The PDK used here is ASAP7 with modified .lib files: the timing, capacitance and power values were changed, while the .lef, .gds and wire RC files are unchanged. All results below are for the modified .lib, and differ from what the original PDK gives.

$ cat config.mk
export PLATFORM = asap7
export DESIGN_NAME = stall_ctrl_flat
export DESIGN_NICKNAME = d
export VERILOG_FILES = /design/src/rtl/stall_ctrl_if.sv /design/src/rtl/stall_ctrl.sv /design/src/flat_wrapper.sv
export SDC_FILE = /design/constraint.sdc
export NUM_CORES = 1
export LEC_CHECK = 0
export BUFFER_PORTS_ARGS = -buffer_cell BUFx2_ASAP7_75t_R
export CAP_MARGIN = 15
export CORE_MARGIN = 1
export CORE_UTILIZATION = 38
export CORNER = TC
export CTS_CLUSTER_DIAMETER = 20
export CTS_CLUSTER_SIZE = 12
export DETAILED_ROUTE_END_ITERATION = 6
export MAX_ROUTING_LAYER = M5
export PLACE_DENSITY = 0.61
export SLEW_MARGIN = 30
export SYNTH_ARGS = -nofsm -noshare
export SYNTH_HDL_FRONTEND = slang
export SYNTH_SLANG_ARGS = --single-unit
export TC_NLDM_LIB_FILES = /design/modified/asap7sc7p5t_AO_RVT_TT_nldm_211120.lib /design/modified/asap7sc7p5t_INVBUF_RVT_TT_nldm_220122.lib /design/modified/asap7sc7p5t_OA_RVT_TT_nldm_211120.lib /design/modified/asap7sc7p5t_SIMPLE_RVT_TT_nldm_211120.lib /design/modified/asap7sc7p5t_SEQ_RVT_TT_nldm_220123.lib
$ cat constraint.sdc
# times in ps, capacitances in fF
create_clock -name i_clk -period 1220 [get_ports i_clk]
set_clock_uncertainty 15 [all_clocks]
set_input_delay 366 -clock i_clk [delete_from_list [all_inputs] [get_ports i_clk]]
set_output_delay 366 -clock i_clk [all_outputs]
set_load 1 [all_outputs]
$ cat src/rtl/stall_ctrl_if.sv
// Handshake bundle between the hazard/decode side and the stall controller.
// The master drives the D-stage view and stall/flush requests; the slave
// (stall_ctrl) returns freeze/flush controls, the A-stage register and stats.
interface stall_ctrl_if #(
    parameter int REG_SELECT = 5,
    parameter int DATA_WIDTH = 32,
    parameter int CNT_WIDTH  = 16
);
    logic                  nop;
    logic                  flush;
    logic                  cnt_clr;
    logic                  valid_d;
    logic                  is_cmp_d;
    logic                  is_write_d;
    logic                  is_load_d;
    logic [REG_SELECT-1:0] reg_a_select_d;
    logic [REG_SELECT-1:0] reg_b_select_d;
    logic [REG_SELECT-1:0] reg_c_select_d;
    logic [DATA_WIDTH-1:0] data_d;

    logic                  stall_f;
    logic                  stall_d;
    logic                  flush_d;
    logic                  valid_a;
    logic                  is_cmp_a;
    logic                  is_write_a;
    logic                  is_load_a;
    logic [REG_SELECT-1:0] reg_a_select_a;
    logic [REG_SELECT-1:0] reg_b_select_a;
    logic [REG_SELECT-1:0] reg_c_select_a;
    logic [DATA_WIDTH-1:0] data_a;
    logic [CNT_WIDTH-1:0]  stall_count;
    logic [CNT_WIDTH-1:0]  flush_count;
    logic                  stall_err;

    modport master (
        output nop, flush, cnt_clr, valid_d, is_cmp_d, is_write_d, is_load_d,
               reg_a_select_d, reg_b_select_d, reg_c_select_d, data_d,
        input  stall_f, stall_d, flush_d, valid_a, is_cmp_a, is_write_a, is_load_a,
               reg_a_select_a, reg_b_select_a, reg_c_select_a, data_a,
               stall_count, flush_count, stall_err
    );

    modport slave (
        input  nop, flush, cnt_clr, valid_d, is_cmp_d, is_write_d, is_load_d,
               reg_a_select_d, reg_b_select_d, reg_c_select_d, data_d,
        output stall_f, stall_d, flush_d, valid_a, is_cmp_a, is_write_a, is_load_a,
               reg_a_select_a, reg_b_select_a, reg_c_select_a, data_a,
               stall_count, flush_count, stall_err
    );
endinterface

$ cat src/rtl/stall_ctrl.sv
// Stall controller: turns the hazard unit's nop request and the branch flush
// into fetch/decode freeze signals, owns the D->A pipeline register (bubbles
// on stall or flush), counts stalls/flushes and flags stalls that run too long.
module stall_ctrl #(
    parameter int REG_SELECT = 5,
    parameter int DATA_WIDTH = 32,
    parameter int CNT_WIDTH  = 16,
    parameter int MAX_STALL  = 2
) (
    input logic         i_clk,
    input logic         i_rst,
    stall_ctrl_if.slave bus
);

    // Consecutive-stall counter must hold MAX_STALL+1 so an overrun is visible.
    localparam int CW = $clog2(MAX_STALL + 2);
    localparam logic [CW-1:0] CONSEC_MAX = CW'(MAX_STALL + 1);
    localparam logic [CW-1:0] CONSEC_LIM = CW'(MAX_STALL);

    typedef enum logic {
        RUN,
        STALLED
    } state_t;

    state_t          state;
    state_t          state_next;
    logic [CW-1:0]   consec;
    logic [CW-1:0]   consec_next;
    logic            stall;
    logic            over_limit;
    logic            stall_err;
    logic [CNT_WIDTH-1:0] stall_count;
    logic [CNT_WIDTH-1:0] flush_count;

    // Stall request is honoured only for a real D instruction and never
    // alongside a flush; reset drops it at once so nothing stays frozen.
    always_comb begin
        stall       = bus.nop & bus.valid_d & ~bus.flush & ~i_rst;
        bus.stall_f = stall;
        bus.stall_d = stall;
        bus.flush_d = bus.flush;
    end

    // D->A register: flush and stall both insert a bubble, otherwise advance.
    always_ff @(posedge i_clk or posedge i_rst) begin
        if (i_rst) begin
            bus.valid_a        <= 1'b0;
            bus.is_cmp_a       <= 1'b0;
            bus.is_write_a     <= 1'b0;
            bus.is_load_a      <= 1'b0;
            bus.reg_a_select_a <= '0;
            bus.reg_b_select_a <= '0;
            bus.reg_c_select_a <= '0;
            bus.data_a         <= '0;
        end else if (bus.flush || stall) begin
            bus.valid_a        <= 1'b0;
            bus.is_cmp_a       <= 1'b0;
            bus.is_write_a     <= 1'b0;
            bus.is_load_a      <= 1'b0;
            bus.reg_a_select_a <= '0;
            bus.reg_b_select_a <= '0;
            bus.reg_c_select_a <= '0;
            bus.data_a         <= '0;
        end else begin
            bus.valid_a        <= bus.valid_d;
            bus.is_cmp_a       <= bus.is_cmp_d & bus.valid_d;
            bus.is_write_a     <= bus.is_write_d & bus.valid_d;
            bus.is_load_a      <= bus.is_load_d & bus.valid_d;
            bus.reg_a_select_a <= bus.reg_a_select_d;
            bus.reg_b_select_a <= bus.reg_b_select_d;
            bus.reg_c_select_a <= bus.reg_c_select_d;
            bus.data_a         <= bus.data_d;
        end
    end

    // FSM state and consecutive-stall count registers.
    always_ff @(posedge i_clk or posedge i_rst) begin
        if (i_rst) begin
            state  <= RUN;
            consec <= '0;
        end else begin
            state  <= state_next;
            consec <= consec_next;
        end
    end

    // Next state: flush or a free cycle returns to RUN, stalls count upward.
    always_comb begin
        state_next  = state;
        consec_next = consec;
        if (bus.flush) begin
            state_next  = RUN;
            consec_next = '0;
        end else if (stall) begin
            state_next = STALLED;
            if (state == RUN) begin
                consec_next = CW'(1);
            end else if (consec < CONSEC_MAX) begin
                consec_next = consec + CW'(1);
            end
        end else begin
            state_next  = RUN;
            consec_next = '0;
        end
        over_limit = stall && (consec_next > CONSEC_LIM);
    end

    // Sticky watchdog; a counter clear also acknowledges it.
    always_ff @(posedge i_clk or posedge i_rst) begin
        if (i_rst) begin
            stall_err <= 1'b0;
        end else if (bus.cnt_clr) begin
            stall_err <= 1'b0;
        end else if (over_limit) begin
            stall_err <= 1'b1;
        end
    end

    // Saturating performance counters; clear beats increment.
    always_ff @(posedge i_clk or posedge i_rst) begin
        if (i_rst) begin
            stall_count <= '0;
            flush_count <= '0;
        end else if (bus.cnt_clr) begin
            stall_count <= '0;
            flush_count <= '0;
        end else begin
            if (stall && (stall_count != '1)) begin
                stall_count <= stall_count + CNT_WIDTH'(1);
            end
            if (bus.flush && (flush_count != '1)) begin
                flush_count <= flush_count + CNT_WIDTH'(1);
            end
        end
    end

    // Expose the internal statistics registers on the bus.
    always_comb begin
        bus.stall_count = stall_count;
        bus.flush_count = flush_count;
        bus.stall_err   = stall_err;
    end

endmodule
$ cat src/flat_wrapper.sv
// flat-port wrapper written by rule: the top's interface ports become plain ports
module stall_ctrl_flat 
#(
    parameter int REG_SELECT = 5,
    parameter int DATA_WIDTH = 32,
    parameter int CNT_WIDTH  = 16,
    parameter int MAX_STALL  = 2
)
  (i_clk, i_rst, bus_nop, bus_flush, bus_cnt_clr, bus_valid_d, bus_is_cmp_d, bus_is_write_d, bus_is_load_d, bus_reg_a_select_d, bus_reg_b_select_d, bus_reg_c_select_d, bus_data_d, bus_stall_f, bus_stall_d, bus_flush_d, bus_valid_a, bus_is_cmp_a, bus_is_write_a, bus_is_load_a, bus_reg_a_select_a, bus_reg_b_select_a, bus_reg_c_select_a, bus_data_a, bus_stall_count, bus_flush_count, bus_stall_err);
  stall_ctrl_if #(.REG_SELECT(REG_SELECT), .DATA_WIDTH(DATA_WIDTH), .CNT_WIDTH(CNT_WIDTH)) bus_i ();
  input logic i_clk;
  input logic i_rst;
  input wire logic [$bits(bus_i.nop)-1:0] bus_nop;
  input wire logic [$bits(bus_i.flush)-1:0] bus_flush;
  input wire logic [$bits(bus_i.cnt_clr)-1:0] bus_cnt_clr;
  input wire logic [$bits(bus_i.valid_d)-1:0] bus_valid_d;
  input wire logic [$bits(bus_i.is_cmp_d)-1:0] bus_is_cmp_d;
  input wire logic [$bits(bus_i.is_write_d)-1:0] bus_is_write_d;
  input wire logic [$bits(bus_i.is_load_d)-1:0] bus_is_load_d;
  input wire logic [$bits(bus_i.reg_a_select_d)-1:0] bus_reg_a_select_d;
  input wire logic [$bits(bus_i.reg_b_select_d)-1:0] bus_reg_b_select_d;
  input wire logic [$bits(bus_i.reg_c_select_d)-1:0] bus_reg_c_select_d;
  input wire logic [$bits(bus_i.data_d)-1:0] bus_data_d;
  output wire logic [$bits(bus_i.stall_f)-1:0] bus_stall_f;
  output wire logic [$bits(bus_i.stall_d)-1:0] bus_stall_d;
  output wire logic [$bits(bus_i.flush_d)-1:0] bus_flush_d;
  output wire logic [$bits(bus_i.valid_a)-1:0] bus_valid_a;
  output wire logic [$bits(bus_i.is_cmp_a)-1:0] bus_is_cmp_a;
  output wire logic [$bits(bus_i.is_write_a)-1:0] bus_is_write_a;
  output wire logic [$bits(bus_i.is_load_a)-1:0] bus_is_load_a;
  output wire logic [$bits(bus_i.reg_a_select_a)-1:0] bus_reg_a_select_a;
  output wire logic [$bits(bus_i.reg_b_select_a)-1:0] bus_reg_b_select_a;
  output wire logic [$bits(bus_i.reg_c_select_a)-1:0] bus_reg_c_select_a;
  output wire logic [$bits(bus_i.data_a)-1:0] bus_data_a;
  output wire logic [$bits(bus_i.stall_count)-1:0] bus_stall_count;
  output wire logic [$bits(bus_i.flush_count)-1:0] bus_flush_count;
  output wire logic [$bits(bus_i.stall_err)-1:0] bus_stall_err;
  assign bus_i.nop = bus_nop;
  assign bus_i.flush = bus_flush;
  assign bus_i.cnt_clr = bus_cnt_clr;
  assign bus_i.valid_d = bus_valid_d;
  assign bus_i.is_cmp_d = bus_is_cmp_d;
  assign bus_i.is_write_d = bus_is_write_d;
  assign bus_i.is_load_d = bus_is_load_d;
  assign bus_i.reg_a_select_d = bus_reg_a_select_d;
  assign bus_i.reg_b_select_d = bus_reg_b_select_d;
  assign bus_i.reg_c_select_d = bus_reg_c_select_d;
  assign bus_i.data_d = bus_data_d;
  assign bus_stall_f = bus_i.stall_f;
  assign bus_stall_d = bus_i.stall_d;
  assign bus_flush_d = bus_i.flush_d;
  assign bus_valid_a = bus_i.valid_a;
  assign bus_is_cmp_a = bus_i.is_cmp_a;
  assign bus_is_write_a = bus_i.is_write_a;
  assign bus_is_load_a = bus_i.is_load_a;
  assign bus_reg_a_select_a = bus_i.reg_a_select_a;
  assign bus_reg_b_select_a = bus_i.reg_b_select_a;
  assign bus_reg_c_select_a = bus_i.reg_c_select_a;
  assign bus_data_a = bus_i.data_a;
  assign bus_stall_count = bus_i.stall_count;
  assign bus_flush_count = bus_i.flush_count;
  assign bus_stall_err = bus_i.stall_err;
  stall_ctrl #(.REG_SELECT(REG_SELECT), .DATA_WIDTH(DATA_WIDTH), .CNT_WIDTH(CNT_WIDTH), .MAX_STALL(MAX_STALL)) u_core (.i_clk(i_clk), .i_rst(i_rst), .bus(bus_i));
endmodule
$ cat asap7_excerpts/config.mk
# Excerpt of asap7/config.mk
# The design's config.mk overrides what is set with ?=.
export DONT_USE_CELLS          = *x1p*_ASAP7* *xp*_ASAP7*
export DONT_USE_CELLS          += SDF* ICG*
export IO_PLACER_H             ?= M4
export IO_PLACER_V             ?= M5
export PLACE_DENSITY ?= 0.60
export MIN_ROUTING_LAYER       ?= M2
export MIN_CLK_ROUTING_LAYER   ?= M4
export MAX_ROUTING_LAYER       ?= M7
$ cat asap7_excerpts/tech.lef
# Excerpt of asap7/lef/asap7_tech_1x_201209.lef
LAYER M1
  TYPE ROUTING ;
  DIRECTION VERTICAL ;
  PITCH 0.036 ;
  WIDTH 0.018 ;
END M1
LAYER M2
  TYPE ROUTING ;
  DIRECTION HORIZONTAL ;
  WIDTH 0.018 ;
  PITCH 0.045 0.036 ;
END M2
LAYER M3
  TYPE ROUTING ;
  DIRECTION VERTICAL ;
  PITCH 0.036 ;
  WIDTH 0.018 ;
END M3
LAYER M4
  TYPE ROUTING ;
  DIRECTION HORIZONTAL ;
  PITCH 0.048 ;
  WIDTH 0.024 ;
END M4
LAYER M5
  TYPE ROUTING ;
  DIRECTION VERTICAL ;
  PITCH 0.048 ;
  WIDTH 0.024 ;
END M5
LAYER M6
  TYPE ROUTING ;
  DIRECTION HORIZONTAL ;
  PITCH 0.064 ;
  WIDTH 0.032 ;
END M6
LAYER M7
  TYPE ROUTING ;
  DIRECTION VERTICAL ;
  PITCH 0.064 ;
  WIDTH 0.032 ;
  TYPE ROUTING ;
  DIRECTION VERTICAL ;
END M7
# Excerpt of asap7/lef/asap7sc7p5t_28_R_1x_220121a.lef
SITE asap7sc7p5t
  CLASS CORE ;
  SIZE 0.054 BY 0.270 ;
END asap7sc7p5t
$ cat asap7_excerpts/setRC.tcl
# Excerpt of asap7/setRC.tcl
# Resistance in kohm and capacitance in fF, per um of wire. Final timing uses extracted values instead.
set_layer_rc -layer M2 -resistance 4.62311E-02 -capacitance 1.84542E-01
set_layer_rc -layer M3 -resistance 3.63251E-02 -capacitance 1.53955E-01
set_layer_rc -layer M4 -resistance 2.03083E-02 -capacitance 1.89434E-01
set_layer_rc -layer M5 -resistance 1.93005E-02 -capacitance 1.71593E-01
set_layer_rc -layer M6 -resistance 1.18619E-02 -capacitance 1.76146E-01
set_layer_rc -layer M7 -resistance 1.25311E-02 -capacitance 1.47030E-01
set_wire_rc -signal -resistance 3.23151E-02 -capacitance 1.73323E-01
set_wire_rc -clock -resistance 5.13971E-02 -capacitance 1.44549E-01
$ cat asap7_excerpts/modified/cells.lib
/* modified .lib (not the original values) */
/* An excerpt, not the whole library; the values are the modified ones that the flow read. It holds,
   for a selection of cell families, the type with the most instances after synthesis (run 1). It
   also covers part of the worst setup path after synthesis (run 1). Delay tables are given for some
   arcs of that path, cut to the rows and columns near its slews and loads. Further tables are
   examples, with their first few index points only. Units and nominal conditions, the same in each
   file, are given once. Everything else is left out. */
/* /design/modified/asap7sc7p5t_AO_RVT_TT_nldm_211120.lib (modified) */
library (asap7sc7p5t_AO_RVT_TT_nldm_211120) {
  delay_model : table_lookup;
  capacitive_load_unit (1,ff);
  leakage_power_unit : "1pW";
  time_unit : "1ps";
  voltage_unit : "1V";
  nom_voltage : 0.7;
  lu_table_template (delay_template_7x7_x1) {
    variable_1 : input_net_transition;
    variable_2 : total_output_net_capacitance;
  }
  cell (AO21x1_ASAP7_75t_R) {
    area : 0.08748;
    leakage_power () {
      value : 133.466;
    }
    pin (Y) {
      direction : output;
      function : "(A1 * A2) + (B)";
      timing () {
        related_pin : "A1";
        timing_sense : positive_unate;
        timing_type : combinational;
        cell_rise (delay_template_7x7_x1) {
          index_1 ("5, 10");
          index_2 ("0.72, 1.44");
          values ( \
            "19.3528, 23.1512", \
            "20.6387, 24.4353" \
          );
        }
      }
    }
    pin (A1) {
      direction : input;
      capacitance : 0.683911;
      rise_capacitance : 0.683911;
      fall_capacitance : 0.673399;
    }
    pin (A2) {
      direction : input;
      capacitance : 0.701125;
      rise_capacitance : 0.701125;
      fall_capacitance : 0.70062;
    }
    pin (B) {
      direction : input;
      capacitance : 0.702007;
      rise_capacitance : 0.694347;
      fall_capacitance : 0.702007;
    }
  }
}
/* /design/modified/asap7sc7p5t_INVBUF_RVT_TT_nldm_220122.lib (modified) */
library (asap7sc7p5t_INVBUF_RVT_TT_nldm_211120) {
  lu_table_template (delay_template_7x7_x1) {
    variable_1 : input_net_transition;
    variable_2 : total_output_net_capacitance;
  }
  power_lut_template (power_template_7x7_x1) {
    variable_1 : input_transition_time;
    variable_2 : total_output_net_capacitance;
  }
  cell (BUFx2_ASAP7_75t_R) {
    area : 0.0729;
    leakage_power () {
      value : 135.062;
    }
    pin (Y) {
      direction : output;
      function : "A";
      timing () {
        related_pin : "A";
        timing_sense : positive_unate;
        timing_type : combinational;
        cell_rise (delay_template_7x7_x1) {
          index_1 ("20, 40, 80");
          index_2 ("1.44, 2.88");
          values ( \
            "23.7622, 27.3011", \
            "29.5631, 33.2128", \
            "37.4238, 41.1822" \
          );
        }
        cell_fall (delay_template_7x7_x1) {
          index_1 ("20, 40, 80");
          index_2 ("5.76, 11.52");
          values ( \
            "34.2566, 44.7219", \
            "41.4151, 51.813", \
            "51.4679, 61.978" \
          );
        }
      }
    }
    pin (A) {
      direction : input;
      capacitance : 0.715934;
      rise_capacitance : 0.715934;
      fall_capacitance : 0.715868;
    }
  }
  cell (INVx1_ASAP7_75t_R) {
    area : 0.04374;
    leakage_power () {
      value : 35.2996;
    }
    pin (Y) {
      direction : output;
      function : "!A";
      timing () {
        related_pin : "A";
        timing_sense : negative_unate;
        timing_type : combinational;
        cell_rise (delay_template_7x7_x1) {
          index_1 ("20, 40");
          index_2 ("5.76, 11.52");
          values ( \
            "34.405, 58.3443", \
            "42.3596, 66.2638" \
          );
        }
        cell_fall (delay_template_7x7_x1) {
          index_1 ("5, 10, 20");
          index_2 ("0.72, 1.44");
          values ( \
            "6.36549, 8.89999", \
            "8.1758, 10.7692", \
            "10.7125, 14.1768" \
          );
        }
      }
      internal_power () {
        related_pin : "A";
        rise_power (power_template_7x7_x1) {
          index_1 ("5, 10, 20");
          index_2 ("0.72, 1.44");
          values ( \
            "0.14346, 0.147213", \
            "0.13716, 0.140701", \
            "0.134951, 0.137189" \
          );
        }
      }
    }
    pin (A) {
      direction : input;
      capacitance : 0.849301;
      rise_capacitance : 0.849301;
      fall_capacitance : 0.848916;
    }
  }
}
/* /design/modified/asap7sc7p5t_OA_RVT_TT_nldm_211120.lib (modified) */
library (asap7sc7p5t_OA_RVT_TT_nldm_211120) {
  lu_table_template (delay_template_7x7_x1) {
    variable_1 : input_net_transition;
    variable_2 : total_output_net_capacitance;
  }
  cell (OA211x2_ASAP7_75t_R) {
    area : 0.11664;
    leakage_power () {
      value : 183.797;
    }
    pin (Y) {
      direction : output;
      function : "(A1 * B * C) + (A2 * B * C)";
      timing () {
        related_pin : "A1";
        timing_sense : positive_unate;
        timing_type : combinational;
        cell_rise (delay_template_7x7_x1) {
          index_1 ("5, 10, 20");
          index_2 ("1.44, 2.88");
          values ( \
            "40.8972, 47.4058", \
            "43.0877, 49.6045", \
            "47.8993, 54.3925" \
          );
        }
      }
    }
    pin (A1) {
      direction : input;
      capacitance : 0.600353;
      rise_capacitance : 0.594241;
      fall_capacitance : 0.600353;
    }
    pin (A2) {
      direction : input;
      capacitance : 0.635797;
      rise_capacitance : 0.635481;
      fall_capacitance : 0.635797;
    }
    pin (B) {
      direction : input;
      capacitance : 0.484389;
      rise_capacitance : 0.484389;
      fall_capacitance : 0.476685;
    }
    pin (C) {
      direction : input;
      capacitance : 0.497478;
      rise_capacitance : 0.497478;
      fall_capacitance : 0.486903;
    }
  }
}
/* /design/modified/asap7sc7p5t_SIMPLE_RVT_TT_nldm_211120.lib (modified) */
library (asap7sc7p5t_SIMPLE_RVT_TT_nldm_211120) {
  lu_table_template (delay_template_7x7_x1) {
    variable_1 : input_net_transition;
    variable_2 : total_output_net_capacitance;
  }
  power_lut_template (power_template_7x7_x1) {
    variable_1 : input_transition_time;
    variable_2 : total_output_net_capacitance;
  }
  cell (AND3x1_ASAP7_75t_R) {
    area : 0.08748;
    leakage_power () {
      value : 79.6004;
    }
    pin (Y) {
      direction : output;
      function : "(A * B * C)";
      timing () {
        related_pin : "A";
        timing_sense : positive_unate;
        timing_type : combinational;
        cell_rise (delay_template_7x7_x1) {
          index_1 ("5, 10");
          index_2 ("0.72, 1.44, 2.88");
          values ( \
            "32.1977, 37.7578, 47.2667", \
            "34.1025, 39.7322, 49.1318" \
          );
        }
      }
      internal_power () {
        related_pin : "C";
        rise_power (power_template_7x7_x1) {
          index_1 ("5, 10, 20");
          index_2 ("0.72, 1.44, 2.88");
          values ( \
            "0.0817273, 0.0852924, 0.0891242", \
            "0.0790398, 0.0824415, 0.0862963", \
            "0.0750777, 0.078164, 0.0800788" \
          );
        }
      }
    }
    pin (A) {
      direction : input;
      capacitance : 0.57796;
      rise_capacitance : 0.57732;
      fall_capacitance : 0.57796;
    }
    pin (B) {
      direction : input;
      capacitance : 0.541955;
      rise_capacitance : 0.541955;
      fall_capacitance : 0.530279;
    }
    pin (C) {
      direction : input;
      capacitance : 0.541244;
      rise_capacitance : 0.541244;
      fall_capacitance : 0.528491;
    }
  }
  cell (NAND2x1_ASAP7_75t_R) {
    area : 0.08748;
    leakage_power () {
      value : 81.1996;
    }
    pin (Y) {
      direction : output;
      function : "(!A) + (!B)";
      timing () {
        related_pin : "A";
        timing_sense : negative_unate;
        timing_type : combinational;
        cell_rise (delay_template_7x7_x1) {
          index_1 ("5, 10");
          index_2 ("0.72, 1.44");
          values ( \
            "9.02808, 11.6069", \
            "10.5205, 13.184" \
          );
        }
      }
    }
    pin (A) {
      direction : input;
      capacitance : 1.20802;
      rise_capacitance : 1.20802;
      fall_capacitance : 1.16384;
    }
    pin (B) {
      direction : input;
      capacitance : 1.2082;
      rise_capacitance : 1.20639;
      fall_capacitance : 1.2082;
    }
  }
  cell (NOR2x1_ASAP7_75t_R) {
    area : 0.08748;
    leakage_power () {
      value : 90.2691;
    }
    pin (Y) {
      direction : output;
      function : "(!A * !B)";
      timing () {
        related_pin : "A";
        timing_sense : negative_unate;
        timing_type : combinational;
        cell_rise (delay_template_7x7_x1) {
          index_1 ("5, 10");
          index_2 ("0.72, 1.44, 2.88");
          values ( \
            "9.78094, 12.7377, 18.5626", \
            "11.3655, 14.3456, 20.2008" \
          );
        }
      }
    }
    pin (A) {
      direction : input;
      capacitance : 1.35184;
      rise_capacitance : 1.30105;
      fall_capacitance : 1.35184;
    }
    pin (B) {
      direction : input;
      capacitance : 1.37319;
      rise_capacitance : 1.37319;
      fall_capacitance : 1.36986;
    }
  }
  cell (OR3x1_ASAP7_75t_R) {
    area : 0.08748;
    leakage_power () {
      value : 102.738;
    }
    pin (Y) {
      direction : output;
      function : "(A) + (B) + (C)";
    }
    pin (A) {
      direction : input;
      capacitance : 0.579679;
      rise_capacitance : 0.579679;
      fall_capacitance : 0.577624;
    }
    pin (B) {
      direction : input;
      capacitance : 0.542001;
      rise_capacitance : 0.530908;
      fall_capacitance : 0.542001;
    }
    pin (C) {
      direction : input;
      capacitance : 0.542281;
      rise_capacitance : 0.530154;
      fall_capacitance : 0.542281;
    }
  }
  cell (OR4x1_ASAP7_75t_R) {
    area : 0.10206;
    pin (Y) {
      direction : output;
      function : "(A) + (B) + (C) + (D)";
      timing () {
        related_pin : "D";
        timing_sense : positive_unate;
        timing_type : combinational;
        cell_fall (delay_template_7x7_x1) {
          index_1 ("5, 10, 20");
          index_2 ("0.72, 1.44, 2.88");
          values ( \
            "53.9108, 59.8949, 69.5952", \
            "55.3964, 61.3619, 71.0608", \
            "58.137, 64.1333, 73.8312" \
          );
        }
      }
    }
    pin (A) {
      direction : input;
      capacitance : 0.584252;
      rise_capacitance : 0.584252;
      fall_capacitance : 0.580648;
    }
    pin (B) {
      direction : input;
      capacitance : 0.540818;
      rise_capacitance : 0.530253;
      fall_capacitance : 0.540818;
    }
    pin (C) {
      direction : input;
      capacitance : 0.536821;
      rise_capacitance : 0.526288;
      fall_capacitance : 0.536821;
    }
    pin (D) {
      direction : input;
      capacitance : 0.555887;
      rise_capacitance : 0.543696;
      fall_capacitance : 0.555887;
    }
  }
  cell (TIEHIx1_ASAP7_75t_R) {
    area : 0.04374;
    leakage_power () {
      value : 0.605015;
    }
    pin (H) {
      direction : output;
      function : "1";
    }
  }
  cell (XNOR2x2_ASAP7_75t_R) {
    area : 0.16038;
    leakage_power () {
      value : 189.23;
    }
    pin (Y) {
      direction : output;
      function : "(A * B) + (!A * !B)";
      timing () {
        related_pin : "A";
        timing_sense : positive_unate;
        timing_type : combinational;
        when : "B";
        cell_rise (delay_template_7x7_x1) {
          index_1 ("5, 10, 20");
          index_2 ("1.44, 2.88, 5.76");
          values ( \
            "23.4613, 27.4207, 34.2203", \
            "24.6983, 28.6572, 35.4582", \
            "27.1069, 31.0527, 37.8284" \
          );
        }
      }
    }
    pin (A) {
      direction : input;
      capacitance : 1.41035;
      rise_capacitance : 1.40417;
      fall_capacitance : 1.41035;
    }
    pin (B) {
      direction : input;
      capacitance : 1.3635;
      rise_capacitance : 1.3635;
      fall_capacitance : 1.21187;
    }
  }
}
/* /design/modified/asap7sc7p5t_SEQ_RVT_TT_nldm_220123.lib (modified) */
library (asap7sc7p5t_SEQ_RVT_TT_nldm_220123) {
  lu_table_template (delay_template_7x7) {
    variable_1 : input_net_transition;
    variable_2 : total_output_net_capacitance;
  }
  power_lut_template (passive_power_template_7x1) {
    variable_1 : input_transition_time;
  }
  cell (DFFASRHQNx1_ASAP7_75t_R) {
    area : 0.37908;
    leakage_power () {
      value : 334.724;
    }
    pin (QN) {
      direction : output;
      function : "IQN";
      timing () {
        related_pin : "CLK";
        timing_sense : non_unate;
        timing_type : rising_edge;
        cell_rise (delay_template_7x7) {
          index_1 ("5, 10");
          index_2 ("0.72, 1.44, 2.88");
          values ( \
            "69.2361, 76.238, 87.7522", \
            "71.5644, 78.5641, 90.086" \
          );
        }
      }
    }
    pin (CLK) {
      direction : input;
      capacitance : 0.629543;
      rise_capacitance : 0.629543;
      fall_capacitance : 0.627091;
      internal_power () {
        when : "(!D * !RESETN * !SETN * !QN)";
        rise_power (passive_power_template_7x1) {
          index_1 ("5, 10, 20");
          values ( \
            "0.224292, 0.221851, 0.217752" \
          );
        }
      }
    }
    pin (D) {
      direction : input;
      capacitance : 0.763883;
      rise_capacitance : 0.763883;
      fall_capacitance : 0.759907;
    }
    pin (RESETN) {
      direction : input;
      capacitance : 1.00611;
      rise_capacitance : 1.00611;
      fall_capacitance : 1.00276;
    }
    pin (SETN) {
      direction : input;
      capacitance : 1.46805;
      rise_capacitance : 1.46505;
      fall_capacitance : 1.46805;
    }
    ff (IQN,IQNN) {
      clear : "!SETN";
      clocked_on : "CLK";
      next_state : "!D";
      preset : "!RESETN";
    }
  }
}
The following results are with the modified .lib, not the original.
After elaboration in Yosys (flattened, before gate mapping)
Index checks and enable logic that the tools add are counted.
W data, S select, Z words.
{"block": "totals", "register_bits": 87, "input_bits": 56, "output_inout_bits": 87, "elab_cells": 55}
{"block": "classes", "n_addsub": 3, "magnitude_cmp": 2, "eq_ne": 2, "muxes": 20, "bitwise_logic": 8, "reduce_logical": 7}
{"operator": "$mux W16", "n": 4}
{"operator": "$add A16 B1 Y16 const B", "n": 2}
{"operator": "$mux W32", "n": 1}
{"operator": "$ne A16 B16 Y1 const B", "n": 2}
{"operator": "$mux W5", "n": 3}
{"operator": "$mux W1", "n": 8}
{"operator": "$mux W2", "n": 4}
{"operator": "$and A1 B1 Y1", "n": 6}
{"operator": "$reduce_bool A2 Y1", "n": 3}
{"operator": "$logic_and A1 B1 Y1", "n": 3}
{"operator": "$add A2 B1 Y2 const B", "n": 1}
{"operator": "$gt A2 B2 Y1 const B", "n": 1}
{"operator": "$lt A2 B2 Y1 const B", "n": 1}
{"operator": "$not A1 Y1", "n": 2}
{"operator": "$logic_or A1 B1 Y1", "n": 1}

Depth between registers and ports, before layout
Gate-level depths: netlist (run 1).
{"block": "depth", "depth_word": 9, "ltp_mapped": 8, "depth_no_buf": 6}

Worst setup path before layout (run 1)
No wires, ideal clock.
{"block": "synth_path", "path_kind": "input to output", "start": "in bus_nop", "end": "out bus_stall_f", "arrival_ps": 542.9, "required_time_ps": 839.0, "path_slack_ps": 296.1, "path_stages": 5, "path_buffers": 2, "path_cell_list": "INVx1 OR4x1 BUFx2 INVx1 BUFx2"}
{"block": "synth_between", "elab_chain_cells": 3}
{"item": "start: declaration", "line_no": "flat_wrapper.sv:13", "text": "input wire logic [$bits(bus_i.nop)-1:0] bus_nop;"}
{"item": "$and A1 B1 Y1 (3 in a row)", "line_no": "stall_ctrl.sv:38", "text": "stall = bus.nop & bus.valid_d & ~bus.flush & ~i_rst;"}
{"item": "end: declaration", "line_no": "flat_wrapper.sv:24", "text": "output wire logic [$bits(bus_i.stall_f)-1:0] bus_stall_f;"}
No other way between the ends.

Worst setup path after layout (run 1)
{"block": "layout_path", "start": "in bus_flush", "end": "out bus_stall_d"}
{"block": "layout_between", "elab_chain_cells": 3}
{"item": "start: declaration", "line_no": "flat_wrapper.sv:14", "text": "input wire logic [$bits(bus_i.flush)-1:0] bus_flush;"}
{"item": "$not A1 Y1", "line_no": "stall_ctrl.sv:38"}
{"item": "$and A1 B1 Y1 (2 in a row)", "line_no": "stall_ctrl.sv:38"}
{"item": "end: declaration", "line_no": "flat_wrapper.sv:25", "text": "output wire logic [$bits(bus_i.stall_d)-1:0] bus_stall_d;"}
No other way between the ends.

Cells and area after synthesis (run 1), for the excerpt's cell types
{"cell": "INVx1", "n": 95, "total_area_um2": 4.155}
{"cell": "DFFASRHQNx1", "n": 87, "total_area_um2": 32.980}
{"cell": "AND3x1", "n": 57, "total_area_um2": 4.986}
{"cell": "BUFx2", "n": 18, "total_area_um2": 1.312}
{"cell": "OR3x1", "n": 15, "total_area_um2": 1.312}
{"cell": "XNOR2x2", "n": 12, "total_area_um2": 1.925}
{"cell": "OA211x2", "n": 9, "total_area_um2": 1.050}
{"cell": "AO21x1", "n": 8, "total_area_um2": 0.700}
{"cell": "OR4x1", "n": 7, "total_area_um2": 0.714}
{"cell": "NOR2x1", "n": 7, "total_area_um2": 0.612}
{"cell": "NAND2x1", "n": 3, "total_area_um2": 0.262}
{"cell": "TIEHIx1", "n": 1, "total_area_um2": 0.044}
{"cell": "other types (12)", "n": 51, "total_area_um2": 5.657}
{"cell": "all cells", "n": 370, "total_area_um2": 55.710}

Cell delays on the worst setup path before layout (run 1)
No wires, ideal clock.
{"block": "synth_launch", "path_kind": "input to output", "input_arrival_ps": 366.0}
{"cell": "INVx1", "pins": "A -> Y", "edge_in_out": "rise -> fall", "input_slew_ps": 0.0, "load_fF": 0.56, "arc_delay_ps": 4.0}
{"cell": "OR4x1", "pins": "D -> Y", "edge_in_out": "fall -> fall", "input_slew_ps": 5.0, "load_fF": 0.72, "arc_delay_ps": 53.9}
{"cell": "BUFx2", "pins": "A -> Y", "edge_in_out": "fall -> fall", "input_slew_ps": 20.6, "load_fF": 6.58, "arc_delay_ps": 36.0}
{"cell": "INVx1", "pins": "A -> Y", "edge_in_out": "fall -> rise", "input_slew_ps": 28.3, "load_fF": 8.04, "arc_delay_ps": 47.2}
{"cell": "BUFx2", "pins": "A -> Y", "edge_in_out": "rise -> rise", "input_slew_ps": 78.0, "load_fF": 1.00, "arc_delay_ps": 35.9}
{"block": "synth_capture", "arrival_ps": 542.9, "required_time_ps": 839.0, "path_slack_ps": 296.1}

The following results are with the modified .lib, not the original.
==> results of run 1 <==
==> metrics by stage <==
stage	cells	hold slack, ps	setup slack, ps
2_1_floorplan	456	63.8	296
3_3_place_gp	667	65.8	266
3_5_place_dp	667	68.5	265
4_1_cts	683	60.9	265
5_1_grt	683	63.5	258
6_report	683	60.3	270
==> logic make-up (layout without fill, tap and decap cells) <==
group                     Yosys count  count (layout)  synth area share
AOI/OAI and AO/OA                  37              37            0.0751
buffers and inverters             116             255             0.104
other                               1              87          0.000785
DFF                                87              87             0.592
xor gates and xnor gates           12              12            0.0345
and+or+nand+nor                   117             117             0.194
==> worst max-delay path, cell delays in order <==
cell	delay (ps)
BUFx2	31
OR4x1	72
INVx1	57
BUFx2	39
==> flip-flops by register name (all words and copies together) (netlist names), 2 cells and up <==
name / flops
u_core.bus.data_a: 32
u_core.bus.flush_count: 16
u_core.bus.stall_count: 16
u_core.bus.reg_a_select_a: 5
u_core.bus.reg_b_select_a: 5
u_core.bus.reg_c_select_a: 5
u_core.consec: 2
==> worst max path at each step <==
stage / startpoint / endpoint / depth (start not counted)
6_report: bus_flush / bus_stall_d / 4
4_1_cts: bus_flush / bus_stall_d / 4
5_1_grt: bus_flush / bus_stall_d / 4
3_5_place_dp: bus_flush / bus_stall_d / 4
2_1_floorplan: bus_nop / bus_stall_f / 5
3_3_place_gp: bus_flush / bus_stall_d / 4
==> metal layers <==
metal	vias to the layer above	wire length, um	global-route usage
M1	1499	-	-
M2	2124	453	0.170
M3	251	495	0.128
M4	75	143	0.0301
M5	0	70	0.0336
M6	0	0	-
M7	-	0	-
==> final cells by class <==
type | count | area share
Tap cell | 88 | 0.0349
Multi-Input combinational cell | 166 | 0.230
Inverter | 95 | 0.0571
Timing Repair Buffer | 144 | 0.143
Clock buffer | 13 | 0.0319
Sequential cell | 87 | 0.448
Tie cell | 87 | 0.0517
Clock inverter | 3 | 0.00376
==> layout by cell type (no fill, tap or decap), drive strengths merged, types with 8 or more instances in the layout <==
| cell type | n |
|---|---|
| AND2 | 16 |
| XNOR2 | 12 |
| BUF | 157 |
| AO21 | 8 |
| OR3 | 15 |
| DFFASRHQN | 87 |
| OA211 | 9 |
| AND3 | 57 |
| TIEHI | 87 |
| INV | 98 |
| OAI21 | 8 |
==> power by group <==
part / leakage [nW] / switching (mW) / total, mW / internal, mW
Clock: 3.56 / 0.0387 / 0.0669 / 0.0282
Sequential: 15.4 / 0.00153 / 0.0483 / 0.0468
Combinational: 30.8 / 0.0116 / 0.0176 / 0.00599
==> Yosys cell counts, drive strengths merged <==
library cell  number  area (sq um)
NAND2              3         0.262
NOR3               4         0.642
AND4               2         0.204
DFFASRHQN         87          33.0
TIEHI              1        0.0437
AND2              16          1.40
OA21               5         0.510
AOI21              4         0.467
NOR2               7         0.612
OR3               15          1.31
OR4                7         0.714
INV               95          4.16
AO21               8         0.700
XNOR2             12          1.92
OR2                3         0.262
AND3              57          4.99
OAI21              8         0.933
AOI211             3         0.525
NAND3              1         0.160
BUF               21          1.63
OA211              9          1.05
OR5                2         0.233
==> flow_summary.yaml, run 1 <==
status:
  outcome: "finished clean"
cts:
  path_clk_slew_ps: 36
  cts_num_sinks: 87
  cts_setup_buffers: 0
  clk_latency_ps: 76
  clockBufferDepth: 2
  cts_resized: 0
  cts_root_buffer: "BUFx4"
  cts-htree-levels: 3
  cts_tree: "built"
  hold_buffers: 0
  cts_inserted_buffers: 9
drt:
  vias: 3949
  drc: 0
  wl_per_cell_um: 1.70
  antenna_left: 0
  drt_first_iter_violations: 68
  drt_wl_total_um: 1160
  dr.pass1.iters: 3
  viasPerCell: 5.78
setup_path:
  cp_max_fo: 10
  worstSetupStartpointType: "input pin"
  path_class: "in -> out"
  reg2reg_slack_ps: 609
  critical_path_arrival_ps: 569
  r2r_cells: 5
  worstReg2RegEnd: "u_core.bus.flush_count[12]"
  cp.required_ps: 839
  reg2reg_from: "u_core.bus.flush_count[0]"
  endpoint_kind: "primary output"
placement:
  dpl_cell_area_sq_um: 71.0
  hpwl_um: 878
  gp_congestion: 0.589
  portBuffers: 142
cells_and_area:
  fill_cells: 791
  antenna_cells: 0
  layout.area.seq_sq_um: 33.0
  final_nets: 646
  finish.utilization: 0.514
  syn2layout_area_growth_pct: 32.1
  design_area_sq_um: 73.6
  multi_input_area_sq_um: 16.9
  drive_above_1_share: 0.348
sta:
  period_needed_ps: 950
  setup_viol: 0
  maxSlewHeadroom: 0.379
  finalSetupTns_ps: 0
  rsz0062_at_grt: "false"
  final_max_slew_viol_count: 0
  worst_pin_slew_ps: 199
  post-route-period-util: 0.779
  hold_viol: 0
  fmax_ghz: 1.05
global_routing:
  grt_pass1_vias: 3739
  overflow: 0
  grt_max_degree: 55
  grt_pass1_wl_um: 1850
  track_usage: 0.0949
floorplanning:
  dieWidth_um: 14.1
  design.core.area_sq_um: 143
  num_rows: 44
  fp.dieArea_sq_um: 199
  io_pins: 143
  start_util: 0.389
  fp.dieH_um: 14.1
power:
  power.leakage_nw: 49.8
  powerDensity_nw_per_um2: 1800
  ir_worst_vdd_mv: 0.756
  finalPower_mw: 0.133
worst_hold_path:
  min_to: "u_core.consec[1]"
  whs_path_depth: 1
  hold_path_startpoint: "u_core.state"
  hold_class: "reg -> reg"
synthesis:
  avgSynthCellArea_sq_um: 0.151
  ys_types: 24
  yosys_warnings: 1
  syn_inst: 370
  synthesis.area_sq_um: 55.7
  synth-seq-cells: 87
  yosysSeqAreaShare: 0.592
flow_run:
  max_cap_violations: 0
(Power assumes the default switching activity.)
==> run 2, diff against run 1 <==
==> constraint.sdc (replaced) <==
# times in ps, capacitances in fF
create_clock -name i_clk -period 980 [get_ports i_clk]
set_clock_uncertainty 15 [all_clocks]
set_input_delay 294 -clock i_clk [delete_from_list [all_inputs] [get_ports i_clk]]
set_output_delay 294 -clock i_clk [all_outputs]
set_load 1 [all_outputs]
The following results are with the modified .lib, not the original.
==> run 2 against run 1 <==
First-iteration DRC count up 62%. Count of clock-buffer cells in the layout down 1. Power up 20%. Largest power group unchanged.
==> flow_summary.yaml, run 2 (synthesized netlist as in run 1, its figures left out) <==
floorplanning:
  start_util: 0.389
  fp.dieArea_sq_um: 199
  dieWidth_um: 14.1
  num_rows: 44
  io_pins: 143
  design.core.area_sq_um: 143
  fp.dieH_um: 14.1
drt:
  wl_m4_um: 154
  dr.pass1.iters: 3
  m2_length_um: 450
  drt_first_iter_violations: 110
  top_layer: "M5"
  drt_wl_total_um: 1190
  viasPerCell: 5.86
  wl_per_cell_um: 1.73
  antenna_left: 0
  drc: 0
  vias: 4011
  wl_m3_um: 514
cts:
  cts_num_sinks: 87
  cts-htree-levels: 3
  cts_inserted_buffers: 9
  cts_tree: "built"
  path_clk_slew_ps: 35
  clk_latency_ps: 77
  hold_buffers: 0
  clockBufferDepth: 2
  cts_setup_buffers: 0
  cts_resized: 0
  cts_root_buffer: "BUFx4"
cells_and_area:
  top_regs: "u_core.bus.data_a (32), u_core.bus.flush_count (16), u_core.bus.stall_count (16)"
  final_cells: 685
  top_register: "u_core.bus.data_a"
  drive_above_1_share: 0.350
  largest_reg_flops: 32
  final_nets: 648
  layout_common_cells: "143 x BUFx2, 93 x INVx1, 87 x DFFASRHQNx1, 87 x TIEHIx1, 57 x AND3x1"
  layout.cells.most_common: "BUFx2"
  antenna_cells: 0
  syn2layout_area_growth_pct: 32.6
setup_path:
  critical_path_arrival_ps: 495
  endpoint_kind: "primary output"
  path_class: "in -> out"
  cp.required_ps: 671
  critical-path-top-delay-family: "buffers and inverters"
  crit_buf_inv: 3
  cpPeakStageDelay_ps: 71
  crit_chain: "BUFx2 -> OR4x1 -> INVx1 -> BUFx2"
  worstSetupStartpointType: "input pin"
  cp_max_fo: 10
  path_common_cell: "BUFx2"
  crit_slowest_cell: "OR4x1"
sta:
  period_needed_ps: 804
  final_max_slew_viol_count: 0
  finalSetupTns_ps: 0
  maxSlewHeadroom: 0.391
  rsz0062_at_grt: "false"
  worst_pin_slew_ps: 195
  setup_viol: 0
  fmax_ghz: 1.24
  hold_viol: 0
  post-route-period-util: 0.821
power:
  power.leakage_nw: 49.7
  ir_worst_vdd_mv: 0.724
  powerDensity_nw_per_um2: 2160
global_routing:
  track_usage: 0.0954
  grt_pass1_wl_um: 1850
  grt_max_degree: 55
  grt_pass1_vias: 3851
  overflow: 0
worst_hold_path:
  hold_class: "reg -> reg"
status:
  outcome: "finished clean"
placement:
  dpl.cell_count: 667
  gp_congestion: 0.603
  portBuffers: 142
  hpwl_um: 875
flow_run:
  max_cap_violations: 0
==> run 2: metrics by stage <==
stage	util	hold WS [ps]	total power [mW]	setup slack [ps]	instance area, sq um
2_1_floorplan	-	63.8	0.0764	200	59.5
3_3_place_gp	0.496	66.0	0.0841	172	71.0
3_5_place_dp	0.496	67.8	0.0843	170	71.0
4_1_cts	0.513	59.6	0.160	171	73.4
5_1_grt	0.516	63.7	0.165	165	73.8
6_report	0.516	60.8	0.159	176	73.8
==> run 2: layer usage <==
layer,track usage,up-vias
M7,-,-
M6,-,0
M5,0.0351,0
M4,0.0297,70
M3,0.130,274
M2,0.168,2164
M1,-,1503
==> run 2: final timing paths <==
path | slack, ps | start | cells after the start | end
max in group asynchronous | 536 | i_rst | 5 | u_core.bus.reg_a_select_a[2]
hold reg to reg | 61 | u_core.state | 1 | u_core.consec[1]
min in group asynchronous | 201 | i_rst | 2 | u_core.bus.flush_count[6]
setup reg to reg | 370 | u_core.bus.flush_count[0] | 5 | u_core.bus.flush_count[12]
hold / removal | 61 | u_core.state | 1 | u_core.consec[1]
setup / recovery | 176 | bus_flush | 4 | bus_stall_d
==> run 2: where the power goes <==
part | leakage, nW | internal (mW) | total, mW | switching, mW
Combinational | 31.5 | 0.00778 | 0.0224 | 0.0146
Clock | 2.84 | 0.0283 | 0.0767 | 0.0484
Sequential | 15.4 | 0.0582 | 0.0601 | 0.00186
Total | 49.7 | 0.0943 | 0.159 | 0.0649
==> run 2: final cells by class <==
cell class                 instances  area [sq um]
tie                               87          3.81
sequential                        87          33.0
tap                               88          2.57
timing repair buffer             146          11.0
fill                             770          69.2
clock buffer                      12          1.87
inverter                          95          4.20
multi-input combinational        166          16.9
clock inverter                     4         0.569
==> run 3, diff against run 2 <==
--- a/config.mk
+++ b/config.mk
@@ -5,6 +5,7 @@
 export SDC_FILE = /design/constraint.sdc
 export NUM_CORES = 1
 export LEC_CHECK = 0
+export ABC_AREA = 1
 export BUFFER_PORTS_ARGS = -buffer_cell BUFx2_ASAP7_75t_R
 export CAP_MARGIN = 15
 export CORE_MARGIN = 1
==> constraint.sdc (replaced) <==
# times in ps, capacitances in fF
create_clock -name i_clk -period 715 [get_ports i_clk]
set_clock_uncertainty 15 [all_clocks]
set_input_delay 214.5 -clock i_clk [delete_from_list [all_inputs] [get_ports i_clk]]
set_output_delay 214.5 -clock i_clk [all_outputs]
set_load 1 [all_outputs]
The following results are with the modified .lib, not the original.
==> run 3 against run 2 <==
Die area increased by 24%. Largest power group unchanged. Setup slack got worse by 45 ps. Highest routed layer unchanged. Flip-flop and latch count unchanged. Critical path depth decreased by 1. Non-clock buffer count increased by 2. Combinational power increased by 79%.
==> flow_summary.yaml, run 3 <==
floorplanning:
  design.core.area_sq_um: 184
  start_util: 0.386
  fp.dieH_um: 15.7
  dieWidth_um: 15.7
  num_rows: 50
  io_pins: 143
  fp.dieArea_sq_um: 246
synthesis:
  synth_comb_area_leader: "simple AND/OR/NAND/NOR gates"
  syn_inst: 523
  ys.flop_type: "DFFASRHQNx1"
  synth_top_area_frac: 0.463
  ys_types: 25
  yosys.area.top_type: "DFFASRHQNx1"
  async_reset_ff_frac: 1.00
  synth-simple-area-share: 0.343
  synthTopCellsByArea: "DFFASRHQNx1 46%, NAND2x1 16%, INVx1 8.9%, NAND3x1 7.2%, NOR2x1 5.4%"
  yosys_warnings: 1
  synth_compound_area_frac: 0.0303
  synthesis.area_sq_um: 71.2
  synth_adder_area_share: 0
  synth-seq-cells: 87
  synth.most_common_cell: "INVx1"
  avgSynthCellArea_sq_um: 0.136
  yosysSeqAreaShare: 0.463
  synth_commonest_cells: "145 x INVx1, 130 x NAND2x1, 87 x DFFASRHQNx1, 44 x NOR2x1, 32 x NAND3x1"
  synth-xor-area-share: 0.0495
setup_path:
  path_common_cell: "BUFx2"
  cp.required_ps: 486
  crit_chain: "BUFx2 -> NOR3x2 -> BUFx2"
  cpPeakStageDelay_ps: 54
  worstSetupStartpointType: "input pin"
  critical_path_arrival_ps: 355
  critical-path-top-delay-family: "buffers and inverters"
  crit_slowest_cell: "NOR3x2"
  path_class: "in -> out"
  crit_buf_inv: 2
  cp_max_fo: 8
  endpoint_kind: "primary output"
placement:
  gp_congestion: 0.588
  dpl.cell_count: 843
  portBuffers: 142
  pre_cts_ws_ps: 131
  hpwl_um: 1120
  dpl_cell_area_sq_um: 87.6
cts:
  hold_buffers: 0
  cts_inserted_buffers: 9
  clk_latency_ps: 78
  clockBufferDepth: 2
  cts-htree-levels: 3
  path_clk_slew_ps: 38
  cts_num_sinks: 87
  cts_setup_buffers: 0
  cts_root_buffer: "BUFx4"
  cts_resized: 0
  cts_tree: "built"
drt:
  drt_wl_total_um: 1410
  vias: 4616
  drt_first_iter_violations: 84
  dr.pass1.iters: 4
  drc: 0
  wl_per_cell_um: 1.64
  viasPerCell: 5.37
  antenna_left: 0
power:
  power.leakage_nw: 56.8
  ir_worst_vdd_mv: 0.939
  powerDensity_nw_per_um2: 2530
  finalPower_mw: 0.227
sta:
  hold_viol: 0
  maxSlewHeadroom: 0.482
  rsz0062_at_grt: "false"
  worst_slack_ps: 131
  post-route-period-util: 0.817
  finalSetupTns_ps: 0
  period_needed_ps: 584
  setup_viol: 0
  worst_pin_slew_ps: 166
  final_max_slew_viol_count: 0
  fmax_ghz: 1.71
  hold_slack_ps: 65.1
cells_and_area:
  layout.cells.most_common: "INVx1"
  antenna_cells: 0
  design_area_sq_um: 90.0
  final_cells: 859
  finish.utilization: 0.488
  final_nets: 810
  layout_common_cells: "144 x INVx1, 143 x BUFx2, 130 x NAND2x1"
  top_regs: "u_core.bus.data_a (32), u_core.bus.flush_count (16), u_core.bus.stall_count (16)"
  syn2layout_area_growth_pct: 26.4
  drive_above_1_share: 0.282
  largest_reg_flops: 32
  top_register: "u_core.bus.data_a"
global_routing:
  grt_pass1_wl_um: 2290
  grt_max_degree: 37
  grt_pass1_vias: 4664
  overflow: 0
  track_usage: 0.0953
worst_hold_path:
  hold_class: "reg -> reg"
status:
  outcome: "finished clean"
flow_run:
  max_cap_violations: 0
[run 3: changes by cell type after synthesis, moves of 15 or more]
cell / delta
NAND2x1: +127
AND3x1: -54
INVx1: +50
NOR2x1: +37
NAND3x1: +31
XOR2x2: +22
AND2x2: -16
OR3x1: -15
[run 3: per-layer routing]
layer	part of all wire	GRT usage	routed length (um)
M5	0.044	0.0272	62
M7	0	-	0
M4	0.12	0.0443	176
M3	0.43	0.130	610
M6	0	-	0
M2	0.40	0.162	560
[run 3: final cells by class]
class,instances,area [sq um]
fill,999,94.4
clock inverter,5,0.977
inverter,148,6.59
sequential,87,33.0
timing repair buffer,148,11.2
tie,87,3.81
clock buffer,11,1.43
tap,100,2.92
multi-input combinational,273,30.1
[run 3: worst paths after layout]
kind                                           start                         end  slack (ps)  cells after the start
max reg2reg                u_core.bus.flush_count[4]  u_core.bus.flush_count[14]         279                      8
min                                 u_core.consec[1]            u_core.consec[0]          65                      1
max                                        bus_flush                 bus_stall_d         131                      3
max in group asynchronous                      i_rst  u_core.bus.flush_count[13]         371                      4
min in group asynchronous                      i_rst          u_core.bus.valid_a         144                      2
min reg2reg                         u_core.consec[1]            u_core.consec[0]          65                      1
[run 3: power breakdown]
part	switching (mW)	internal (mW)
Combinational	0.0288	0.0114
Clock	0.0728	0.0319
Sequential	0.00266	0.0798
[run 3: cell families after synthesis]
logic type                Yosys count
AOI/OAI and AO/OA                  18
xor gates and xnor gates           22
buffers and inverters             162
DFF                                87
other                               1
and+or+nand+nor                   233
